File: config.mk
export PLATFORM = ihp-sg13g2
export DESIGN_NAME = codec_intf
export DESIGN_NICKNAME = d
export VERILOG_FILES = /design/src/rtl/codec_intf.sv
export SDC_FILE = /design/constraint.sdc
export NUM_CORES = 1
export LEC_CHECK = 0
export ABC_CLOCK_PERIOD_IN_PS = 1300
export BUFFER_PORTS_ARGS = -buffer_cell sg13g2_buf_4
export CORE_ASPECT_RATIO = 1.2
export CORE_UTILIZATION = 51
export DETAILED_ROUTE_END_ITERATION = 10
export PLACE_DENSITY_LB_ADDON = 0.1
export SKIP_LAST_GASP = 1
export SYNTH_ARGS = -nofsm -noshare
export SYNTH_HDL_FRONTEND = slang
export SYNTH_SLANG_ARGS = --single-unit
File: constraint.sdc
create_clock -name clk -period 1.3 [get_ports clk]
set_input_delay 0.065 -clock clk [delete_from_list [all_inputs] [get_ports clk]]
set_output_delay 0.065 -clock clk [all_outputs]
set_load 0.005 [all_outputs]
File: src/rtl/codec_intf.sv
// rtl/codec_intf.sv - I2S codec clocking, ADC deserializer and DAC serializer
// Frame timing derives entirely from an 11-bit free-running counter.
module codec_intf (
   input  logic        clk,
   input  logic        rst_n,
   input  logic        SDout,
   input  logic [15:0] lft_out,
   input  logic [15:0] rht_out,
   output logic        MCLK,
   output logic        SCLK,
   output logic        LRCLK,
   output logic        RSTn,
   output logic        SDin,
   output logic [15:0] lft_in,
   output logic [15:0] rht_in,
   output logic        valid
);

   typedef enum logic [1:0] {CODEC_RST, SETTLE, RUN} state_t;

   state_t      state_q, state_d;
   logic [10:0] cnt_q, cnt_d;
   logic        rstn_q, rstn_d;
   logic [15:0] rx_shift_q, rx_shift_d;
   logic [15:0] lft_stage_q, lft_stage_d;
   logic [15:0] lft_in_q, lft_in_d;
   logic [15:0] rht_in_q, rht_in_d;
   logic        valid_q, valid_d;
   logic [15:0] lft_hold_q, lft_hold_d;
   logic [15:0] rht_hold_q, rht_hold_d;
   logic [15:0] tx_shift_q, tx_shift_d;
   logic        sdin_q, sdin_d;
   logic [4:0]  slot, slot_nxt;
   logic        data_slot, shift_slot, data_slot_nxt;

   always_comb begin
      cnt_d         = cnt_q + 11'd1;
      slot          = cnt_q[9:5];
      slot_nxt      = cnt_d[9:5];
      data_slot     = (slot != 5'd0) && (slot <= 5'd16);
      shift_slot    = (slot != 5'd0) && (slot <= 5'd15);
      data_slot_nxt = (slot_nxt != 5'd0) && (slot_nxt <= 5'd16);

      state_d     = state_q;
      rstn_d      = rstn_q;
      rx_shift_d  = rx_shift_q;
      lft_stage_d = lft_stage_q;
      lft_in_d    = lft_in_q;
      rht_in_d    = rht_in_q;
      valid_d     = 1'b0;
      lft_hold_d  = lft_hold_q;
      rht_hold_d  = rht_hold_q;
      tx_shift_d  = tx_shift_q;

      // Startup sequencing advances once per frame, on the counter wrap
      if (cnt_q == 11'h7FF) begin
         case (state_q)
            CODEC_RST: begin
               state_d = SETTLE;
               rstn_d  = 1'b1;
            end
            SETTLE:  state_d = RUN;
            default: state_d = RUN;
         endcase
      end

      if ((cnt_q[4:0] == 5'h0F) && data_slot)
         rx_shift_d = {rx_shift_q[14:0], SDout};

      if (cnt_q == 11'h210)
         lft_stage_d = rx_shift_q;

      // Outputs update only alongside valid so they stay stable all frame
      if ((cnt_q == 11'h610) && (state_q == RUN)) begin
         lft_in_d = lft_stage_q;
         rht_in_d = rx_shift_q;
         valid_d  = 1'b1;
      end

      if (cnt_q == 11'h01F) begin
         lft_hold_d = lft_out;
         rht_hold_d = rht_out;
         tx_shift_d = lft_out;
      end else if (cnt_q == 11'h41F) begin
         tx_shift_d = rht_hold_q;
      end else if ((cnt_q[4:0] == 5'h1F) && shift_slot) begin
         tx_shift_d = {tx_shift_q[14:0], 1'b0};
      end

      sdin_d = data_slot_nxt ? tx_shift_d[15] : 1'b0;
   end

   always_ff @(posedge clk or negedge rst_n) begin
      if (!rst_n) begin
         state_q     <= CODEC_RST;
         cnt_q       <= 11'd0;
         rstn_q      <= 1'b0;
         rx_shift_q  <= 16'd0;
         lft_stage_q <= 16'd0;
         lft_in_q    <= 16'd0;
         rht_in_q    <= 16'd0;
         valid_q     <= 1'b0;
         lft_hold_q  <= 16'd0;
         rht_hold_q  <= 16'd0;
         tx_shift_q  <= 16'd0;
         sdin_q      <= 1'b0;
      end else begin
         state_q     <= state_d;
         cnt_q       <= cnt_d;
         rstn_q      <= rstn_d;
         rx_shift_q  <= rx_shift_d;
         lft_stage_q <= lft_stage_d;
         lft_in_q    <= lft_in_d;
         rht_in_q    <= rht_in_d;
         valid_q     <= valid_d;
         lft_hold_q  <= lft_hold_d;
         rht_hold_q  <= rht_hold_d;
         tx_shift_q  <= tx_shift_d;
         sdin_q      <= sdin_d;
      end
   end

   assign MCLK   = cnt_q[1];
   assign SCLK   = cnt_q[4];
   assign LRCLK  = cnt_q[10];
   assign RSTn   = rstn_q;
   assign SDin   = sdin_q;
   assign lft_in = lft_in_q;
   assign rht_in = rht_in_q;
   assign valid  = valid_q;

endmodule

==> Word level (Yosys, flattened, before mapping) <==
Cells that the tools add are included.
{ "totals": {"reg_bits": 112, "in_bits": 35, "output_inout_bits": 38, "wordCells": 41} }
{ "classes": {"addsub": 1, "magnitude_cmp": 3, "eq_ne": 8, "mux": 6, "reduce_logical": 11} }
{ "ops": {"columns": ["cell", "n"], "rows": [
  ["$mux W16", 3],
  ["$eq A11 B11 Y1 const B", 3],
  ["$add A11 B1 Y11 const B", 1],
  ["$eq A11 B10 Y1 const B", 1],
  ["$eq A11 B5 Y1 const B", 1],
  ["$le A5 B5 Y1 const B", 2],
  ["$reduce_bool A5 Y1", 2],
  ["$logic_and A1 B1 Y1", 6],
  ["$eq A5 B4 Y1 const B", 1],
  ["$eq A5 B5 Y1 const B", 1],
  ["$le A5 B4 Y1 const B", 1],
  ["$reduce_bool A3 Y1", 1],
  ["$eq A2 B2 Y1 const B", 1],
  ["$logic_not A2 Y1", 1],
  ["$mux W1", 2],
  ["$mux W2", 1],
  ["$reduce_and A2 Y1", 1]
]} }

==> Depth between registers and ports, before layout <==
Gate-level depths: netlist (run 1).
{ "depth": {"ltp_word": 7, "ltp_mapped": 8, "ltp_nobuf": 4} }

==> Worst setup path after synthesis (run 1) <==
OpenSTA, ideal clock, no wires.
{ "synth_timing": {"path_kind": "flip-flop to flip-flop", "startpoint": "reg cnt_q[1]", "endpoint": "reg rht_hold_q[0]", "setup_ns": 0.122, "t_arrival_ns": 1.225, "required_ns": 1.178, "path_slack_ns": -0.047, "path_stages_with_launch": 9, "path_buffers": 4, "period_less_slack_ns": 1.347, "path_cell_list": "dfrbpq_1 > and4_1 > buf_2 > and3_1 > buf_4 > and2_1 > buf_2 > buf_4 > mux2_1"} }
{ "synth_via": {"elab_chain_len": 1} }
{ "synth_rtl": {"columns": ["element", "line_no", "rtl"], "rows": [
  ["from (decl)", "22", "logic [10:0] cnt_q, cnt_d;"],
  ["from (signal assigned)", "109", "cnt_q <= cnt_d;"],
  ["$eq A11 B5 Y1", "80", "if (cnt_q == 11'h01F) begin"],
  ["to (signal assigned)", "117", "rht_hold_q <= rht_hold_d;"],
  ["to (decl)", "30", "logic [15:0] rht_hold_q, rht_hold_d;"]
]} }
No other way between the ends.
A chain may end at the register's enable or synchronous reset.

==> Worst setup path in the final report (run 1) <==
{ "layout_timing": {"startpoint": "reg cnt_q[6]", "endpoint": "reg rx_shift_q[0]"} }
{ "layout_via": {"elab_chain_len": 3, "word_cells_on_any_way": 4, "cone_classes": "order compare: 1; reduce/logical: 3"} }
{ "layout_rtl": {"columns": ["element", "line_no", "rtl"], "rows": [
  ["$le A5 B5 Y1 or $reduce_bool A5 Y1 (tied branches)", "40", "data_slot = (slot != 5'd0) && (slot <= 5'd16);"],
  ["$logic_and A1 B1 Y1 *", "40", null],
  ["$logic_and A1 B1 Y1 *", "67", "if ((cnt_q[4:0] == 5'h0F) && data_slot)"],
  ["to (signal assigned)", "111", "rx_shift_q <= rx_shift_d;"],
  ["to (decl)", "24", "logic [15:0] rx_shift_q, rx_shift_d;"]
]} }
Mark *: on every way between the ends. The rest lies on a longest branch, timed or not.

==> results.cfg, run 1 <==
[critical_path]
crit_arrival_ns = 1.44
cp.required_ns = 1.53
r2r.worst_path.cells = 6
worstPathMaxFanout = 5
end_kind = register
cp-start-kind = register
r2r_start = cnt_q[6]
critical_path_class = reg -> reg
ff2ff_setup_slack_ns = 0.09
reg2reg_to = rx_shift_q[0]

[routing]
via_count = 2793
firstDrtPassIters = 4
drt_wl_total_um = 13100
highest_layer = Metal5
viasPerCell = 5.82
wl_metal2_um = 7190
drc = 0
drt-wirelength-per-cell_um = 27.2
wl_metal3_um = 5650
drtIter0Drc = 146
dr_wl_metal4_um = 199
antenna_left = 0

[placement]
place_area_um2 = 9760
placed_cells_incl_taps = 443
dp_slack_ns = -0.0635
dp_hpwl_um = 9920
io_buffers = 72
gp_congestion = 0.494

[timing]
finClkSkew_ns = 0.00438
min_period_ns = 1.21
hold_viol_final = 0
fin_tns_setup_ns = 0
rsz0062_at_grt = false
slew_viol_final = 0
setup_ws_ns = 0.0898
setup_viol = 0
drv_fanout = 1
whs_ns = 0.0521
maxSlewHeadroom = 0.909
max_freq_mhz = 826
tightestPinTransition_ns = 0.229
post-route-period-util = 0.931

[status]
outcome = finished, violations left
violations = max-fanout violations

[synthesis]
ys_warn_count = 1
synth.area.top_cells = dfrbpq_1, mux2_1, a21oi_1
yosysTopAreaCell = dfrbpq_1
ys_seq_area_frac = 0.653
synthesis.area_um2 = 8410
synth_common_cells = dfrbpq_1, mux2_1, a21oi_1, and2_1, nor2_1
syn_avg_cell_area_um2 = 25.4
synth_fp_nets = 366
synth_cells = 331
synth-main-ff-cell = dfrbpq_1
ys_ff_latch = 112
synth_cell_type_count = 25
post-synth-top-count-cell = dfrbpq_1
synth_top_area_frac = 0.653

[global_route]
grt-ovfl-total = 0
grt_use_total = 0.0701
grt_pass1_wl_um = 20900
antenna_found_initial = 0
grt_pass1_vias = 3170
grt_max_degree = 17

[power]
comb_power_share = 0.031
p_leak_nw = 419
power_frac_clock = 0.257
power.density_nw_per_um2 = 625
p_int_mw = 5.71
switching_share = 0.131
ir_worst_vdd_mv = 6.01
seq_power_share = 0.711
switchingPower_mw = 0.858
finalPower_mw = 6.57

[hold_path]
hold_class = in -> reg
worstHoldPathCells = 4
worstHoldStart = lft_out[2]
hold_end = tx_shift_q[2]

[floorplanning]
fp.dieH_um = 176
die_w_um = 152
die_area_um2 = 26700
io_pins = 73
initial_core_util = 0.530
std_cell_rows = 36
taps = 0
core_region_area_um2 = 15900

[clock_network]
htree_levels = 4
numCtsBuffers = 17
insertion_delay_ns = 0.35
cts_tree = done
root_buffer = buf_4
clockBufferDepth = 2
cts.sinks = 112
clk_pin_slew_ns = 0.04

[layout]
final_area_um2 = 10500
layout-drive-gt1-share = 0.235
diodes = 0
syn_to_final_growth_pct = 25.0
final_cells = 480
nets = 517
fin_util = 0.662

[job]
maxCapViolations = 0
-- worst max-delay path by stage --
stage / from / to
global placement: cnt_q[6] / rx_shift_q[0]
CTS: cnt_q[6] / rx_shift_q[6]
detailed placement: cnt_q[0] / SDin
finish: cnt_q[6] / rx_shift_q[0]
floorplan: cnt_q[1] / rht_hold_q[0]
global route: cnt_q[6] / rht_in[7]
-- routing by layer --
| metal | global-route usage | up-vias |
|---|---|---|
| Metal4 | 0.000172 | 2 |
| Metal3 | 0.106 | 28 |
| Metal2 | 0.184 | 1215 |
| Metal1 | - | 1548 |
| Metal5 | 0 | - |
-- power groups by stage --
stage                     combinational (mW)  sequential [mW]  clock (mW)
final                                  0.205             4.68        1.69
after CTS                              0.207             4.67        1.73
after global routing                   0.225             4.68        1.85
after global placement                 0.168             4.72           0
after detailed placement               0.172             4.72           0
after floorplan                       0.0470             4.72           0
-- timing repair --
item	4_1_cts	5_1_grt
setup buffers	0	1
pin swaps	0	2
hold buffers	18	1
gates cloned	0	0
endpoints found under the setup margin	9	54
endpoints found under the hold margin	21	1
resized for setup	1	12
-- flip-flops by register name, summed over array words and instances, names as in the netlist, 2 cells and up --
register     count
lft_in          16
lft_stage_q     16
rht_hold_q      16
rht_in          16
rx_shift_q      16
tx_shift_q      16
cnt_q           11
state_q          2
-- cell type report --
| cell class | instances | area [µm²] |
|---|---|---|
| sequential | 112 | 5490 |
| clock buffer | 17 | 392 |
| inverter | 6 | 32.7 |
| timing repair buffer | 150 | 1860 |
| fill | 714 | 5360 |
| multi-input combinational | 195 | 2740 |
-- cells in the final DEF, fill, tap and decap left out, types with 15 or more instances in the layout --
master / instances
and2_1: 16
nor2_1: 15
buf_4: 77
dlygate4sd3_1: 19
mux2_1: 99
a21oi_1: 26
buf_8: 17
buf_1: 39
buf_2: 15
dfrbpq_1: 110
-- kinds of logic after synthesis --
| kind of cell | count (synthesis) | synth area share |
|---|---|---|
| DFF | 112 | 0.653 |
| muxes | 99 | 0.214 |
| and+or+nand+nor | 53 | 0.0566 |
| AOI/OAI and AO/OA | 32 | 0.0354 |
| buffers and inverters | 24 | 0.0227 |
| xor gates and xnor gates | 11 | 0.0190 |
-- worst max-delay path, cell delays in order, from the launching register on --
cell	delay, ns
dfrbpq_2	0.20
nor4_2	0.19
buf_2	0.14
xnor2_1	0.10
nand3b_1	0.17
buf_2	0.15
mux2_1	0.14
Power figures use the tool's default switching activity.
==> inputs of run 2 (changes only) <==
- SETUP_SLACK_MARGIN: not set -> 0.2
==> results.cfg, run 2 (synthesized netlist as in run 1, its figures left out) <==
[routing]
dr_wl_metal4_um = 32
via_count = 2946
viasPerCell = 5.68
drt_wl_total_um = 13600
drt-wirelength-per-cell_um = 26.2
drc = 0
firstDrtPassIters = 4
wl_metal2_um = 8050
wl_metal3_um = 5520
drtIter0Drc = 144
antenna_left = 0

[timing]
hold_viol_final = 0
maxSlewHeadroom = 0.910
drv_fanout = 1
rsz0062_at_grt = true
tightestPinTransition_ns = 0.226
finClkSkew_ns = 0.00357
slew_viol_final = 0
setup_viol = 0
max_freq_mhz = 855
min_period_ns = 1.17
post-route-period-util = 0.899
fin_tns_setup_ns = 0

[global_route]
grt-ovfl-total = 0
grt_pass1_wl_um = 21700
grt_pass1_vias = 3283
antenna_found_initial = 0
grt_max_degree = 17
grt_use_total = 0.0723

[layout]
multiInputGateArea_um2 = 2760
n_fill_cell = 627
diodes = 0
regArea_um2 = 5500
most-common-layout-cells = dfrbpq_1, mux2_1, buf_4, buf_1, buf_8
final_cells = 519
syn_to_final_growth_pct = 33.3
final_common_cell = dfrbpq_1
nets = 541
layout-drive-gt1-share = 0.277
fin_util = 0.706

[clock_network]
htree_levels = 4
clk_pin_slew_ns = 0.04
clockBufferDepth = 2
insertion_delay_ns = 0.35
cts_tree = done
numCtsBuffers = 17
root_buffer = buf_4
cts.sinks = 112

[critical_path]
path_buf_inv = 3
cp-start-kind = register
worstPathMaxFanout = 7
crit_start = cnt_q[6]
end_kind = register
cp_slowest_cell = dfrbpq_2
cp.required_ns = 1.53
setup.worst_path.end = rx_shift_q[11]
ff2ff_setup_slack_ns = 0.13
r2r.worst_path.cells = 7
reg2reg_to = rx_shift_q[11]
critical_path_class = reg -> reg
path_cells = nor4_2, buf_2, xnor2_1, nand3b_1, buf_4, buf_8, mux2_1
cpPeakStageDelay_ns = 0.19
critical_path_depth = 7
cpLargestDelayFamily = buffers and inverters
r2r_start = cnt_q[6]
crit_arrival_ns = 1.40

[placement]
placed_cells_incl_taps = 441
dp_hpwl_um = 9690
gp_congestion = 0.495
io_buffers = 72

[power]
seq_power_share = 0.692
ir_worst_vdd_mv = 9.51
switchingPower_mw = 0.909
p_leak_nw = 402
power_frac_clock = 0.277
p_int_mw = 5.85
finalPower_mw = 6.75
comb_power_share = 0.031
power.density_nw_per_um2 = 603
switching_share = 0.135

[floorplanning]
initial_core_util = 0.530
std_cell_rows = 36
taps = 0
io_pins = 73
die_area_um2 = 26700
core_region_area_um2 = 15900
die_w_um = 152
fp.dieH_um = 176

[hold_path]
hold_class = in -> reg

[status]
outcome = finished, violations left
violations = max-fanout violations

[job]
maxCapViolations = 0
run 2: changes by cell type in the layout (fill, tap and decap cells not counted), moves of 2 or more:
cell / before / now
dfrbpq_1: 110 / 104
buf_4: 77 / 75
nand2_1: 7 / 5
buf_1: 39 / 58
buf_8: 17 / 37
dfrbpq_2: 2 / 8
nand2_2: 0 / 2
buf_16: 0 / 2
run 2: layout make-up:
class / count / area share
sequential: 112 / 0.491
multi-input combinational: 195 / 0.246
clock buffer: 32 / 0.0447
timing repair buffer: 174 / 0.216
inverter: 6 / 0.00291
run 2: power groups by stage:
stage	logic (mW)	registers (mW)	clock network [mW]
final	0.208	4.68	1.87
after global routing	0.228	4.68	2.02
after CTS	0.210	4.68	1.90
after detailed placement	0.174	4.73	0
after global placement	0.170	4.73	0
after floorplan	0.0470	4.72	0
run 2: per-layer routing:
layer,up-vias,global-route usage,share of wire
Metal5,-,0,0
Metal4,0,0,0.0024
Metal3,12,0.107,0.41
Metal2,1309,0.194,0.59
Metal1,1625,-,-
run 2: stage by stage:
stage	hold slack, ns	setup WS (ns)	area (µm²)
3_3_place_gp	0.259	0.0599	9820
2_1_floorplan	0.162	0.100	8500
5_1_grt	0.0507	0.0739	11200
4_1_cts	0.0464	0.183	10900
3_5_place_dp	0.260	0.0197	9820
6_report	0.0577	0.131	11200
run 2: how the worst min path moves through the flow:
stage / start / end / slack (ns) / cells after the start
4_1_cts: lft_out[6] / tx_shift_q[6] / 0.05 / 4
5_1_grt: lft_out[3] / tx_shift_q[3] / 0.05 / 4
3_3_place_gp: rht_out[4] / rht_hold_q[4] / 0.26 / 2
2_1_floorplan: rst_n / RSTn / 0.16 / 0
3_5_place_dp: rht_out[5] / rht_hold_q[5] / 0.26 / 2
6_report: lft_out[6] / tx_shift_q[6] / 0.06 / 4
run 2: worst reg2reg max path: stages, from the launching register on:
cell and delay (ns):
dfrbpq_2 0.19, nor4_2 0.17, buf_2 0.14, xnor2_1 0.10, nand3b_1 0.12, buf_4 0.12
buf_8 0.09, mux2_1 0.13
run 2: timing repair:
action	4_1_cts	5_1_grt
pin swaps	9	10
hold buffers	19	0
setup endpoints to repair	99	97
gates resized for setup	38	26
endpoints found under the hold margin	19	0
setup buffers	13	14
==> inputs of run 3 (changes only) <==
- ABC_AREA: not set -> 1
- ABC_CLOCK_PERIOD_IN_PS: 1300 -> not set
==> results.cfg, run 3 <==
[synthesis]
synth-main-ff-cell = dfrbpq_1
synth.area.top_cells = dfrbpq_1, nand2_1, mux2_1
synth_comb_area_leader = simple AND/OR/NAND/NOR gates
synth_cell_type_count = 21
synthesis.area_um2 = 8400
ys_warn_count = 1
ys_seq_area_frac = 0.653
yosys.area_share.simple = 0.167
ys_ff_latch = 112
syn_avg_cell_area_um2 = 19.5
muxShareOfSynthArea = 0.0691
post-synth-top-count-cell = nand2_1
synth_common_cells = nand2_1, dfrbpq_1, o21ai_1, mux2_1, inv_1
synth_top_area_frac = 0.653
yosys.area_share.xor_xnor = 0.00864
synth_fp_nets = 466
yosysTopAreaCell = dfrbpq_1
synth_cells = 431
synth_compound_area_frac = 0.0645

[global_route]
grt_use_total = 0.0810
grt-ovfl-total = 0
grt_pass1_vias = 3932
grt_max_degree = 17
grt_pass1_wl_um = 24900
antenna_found_initial = 0

[clock_network]
cts.sinks = 112
insertion_delay_ns = 0.34
htree_levels = 4
clk_pin_slew_ns = 0.04
clockBufferDepth = 2
root_buffer = buf_4
cts_tree = done
numCtsBuffers = 17

[timing]
maxSlewHeadroom = 0.908
post-route-period-util = 0.965
slew_viol_final = 0
min_period_ns = 1.25
setup_viol = 0
fin_tns_setup_ns = 0
drv_fanout = 1
rsz0062_at_grt = true
max_freq_mhz = 797
tightestPinTransition_ns = 0.230
hold_viol_final = 0
finClkSkew_ns = 0.00571

[critical_path]
cp-start-kind = register
cp.required_ns = 1.52
cp_slowest_cell = dfrbpq_2
critical_path_class = reg -> reg
cpLargestDelayFamily = simple AND/OR/NAND/NOR gates
end_kind = register
crit_arrival_ns = 1.48
path_cells = nand3_1, nor3_2, nand3_1, buf_1, buf_1, nor2_2, buf_8, buf_16, a22oi_1, nand3_1
path_buf_inv = 4
path_common_cell = nand3_1
cpPeakStageDelay_ns = 0.21
worstPathMaxFanout = 8

[layout]
multiInputGateArea_um2 = 2760
n_fill_cell = 547
final_common_cell = dfrbpq_1
layout-drive-gt1-share = 0.308
most-common-layout-cells = dfrbpq_1, nand2_1, buf_4, buf_1, o21ai_1
nets = 682
final_cells = 660
diodes = 0
syn_to_final_growth_pct = 48.9
regArea_um2 = 5490
final_area_um2 = 12500

[hold_path]
hold_class = in -> async

[power]
switching_share = 0.136
power_frac_clock = 0.277
seq_power_share = 0.691
p_leak_nw = 345
p_int_mw = 5.85
ir_worst_vdd_mv = 8.59
comb_power_share = 0.032
finalPower_mw = 6.77
switchingPower_mw = 0.917
power.density_nw_per_um2 = 541

[floorplanning]
die_w_um = 152
std_cell_rows = 36
core_region_area_um2 = 15900
die_area_um2 = 26700
taps = 0
io_pins = 73
initial_core_util = 0.529
fp.dieH_um = 176

[routing]
via_count = 3801
firstDrtPassIters = 4
viasPerCell = 5.76
drt-wirelength-per-cell_um = 24.7
drt_wl_total_um = 16300
drtIter0Drc = 175
drc = 0
antenna_left = 0

[status]
violations = max-fanout violations
outcome = finished, violations left

[placement]
gp_congestion = 0.527
dp_hpwl_um = 10900
placed_cells_incl_taps = 549
io_buffers = 72
place_area_um2 = 9860

[job]
maxCapViolations = 0
[run 3: path summary, 6_finish.rpt]
kind | from | to | slack, ns | cells past startpoint
setup / recovery | cnt_q[2] | tx_shift_q[6] | 0.05 | 10
hold / removal | rst_n | rht_hold_q[7] | 0.09 | 2
setup reg to reg | cnt_q[2] | tx_shift_q[6] | 0.05 | 10
hold reg to reg | lft_stage_q[0] | lft_stage_q[0] | 0.29 | 2
max in group asynchronous | rst_n | rht_in[1] | 0.90 | 3
min in group clk | lft_stage_q[0] | lft_stage_q[0] | 0.29 | 2
[run 3: cell families after synthesis]
family                 count (synthesis)
AND/OR/NAND/NOR                      174
buffers and inverters                 50
AO/OA/AOI/OAI                         58
flip-flops                           112
multiplexers                          32
XOR/XNOR                               5
[run 3: what timing repair did]
action,CTS,global route
gates cloned,0,0
hold endpoints to repair,33,0
hold buffers,33,0
pin swaps,22,24
gates resized for setup,95,59
setup buffers,31,15
endpoints found under the setup margin,97,103
[run 3: area by class of cell]
cell class | count | area share
clock buffer | 32 | 0.0400
inverter | 30 | 0.0136
multi-input combinational | 269 | 0.220
sequential | 112 | 0.439
timing repair buffer | 217 | 0.287
[run 3: through the flow]
stage          setup WS (ns)  hold slack, ns  utilization
5_1_grt              -0.0424          0.0838        0.789
3_3_place_gp          0.0316           0.250        0.621
6_report              0.0457          0.0864        0.789
2_1_floorplan         0.0922           0.162            -
4_1_cts               0.0544          0.0821        0.747
3_5_place_dp         -0.0131           0.257        0.621
[run 3: power by group through the flow]
stage               clock (mW)  sequential (mW)  combinational (mW)
floorplan                    0             4.72              0.0294
global placement             0             4.72               0.149
detailed placement           0             4.72               0.151
CTS                       1.90             4.67               0.214
global route              2.02             4.68               0.234
finish                    1.87             4.68               0.217
[run 3: per-layer routing]
metal / vias up / global-route usage / routed length [µm]
Metal4: 0 / 0.00206 / 316
Metal1: 1983 / - / -
Metal3: 64 / 0.122 / 6780
Metal5: - / 0 / 0
Metal2: 1754 / 0.212 / 9230
[run 3: worst reg2reg max path, delay by kind of cell (launching register included)]
kind,cells,stage delay [ns]
AO/OA/AOI/OAI,1,0.06
flip-flops,1,0.21
buffers and inverters,4,0.35
AND/OR/NAND/NOR,5,0.52
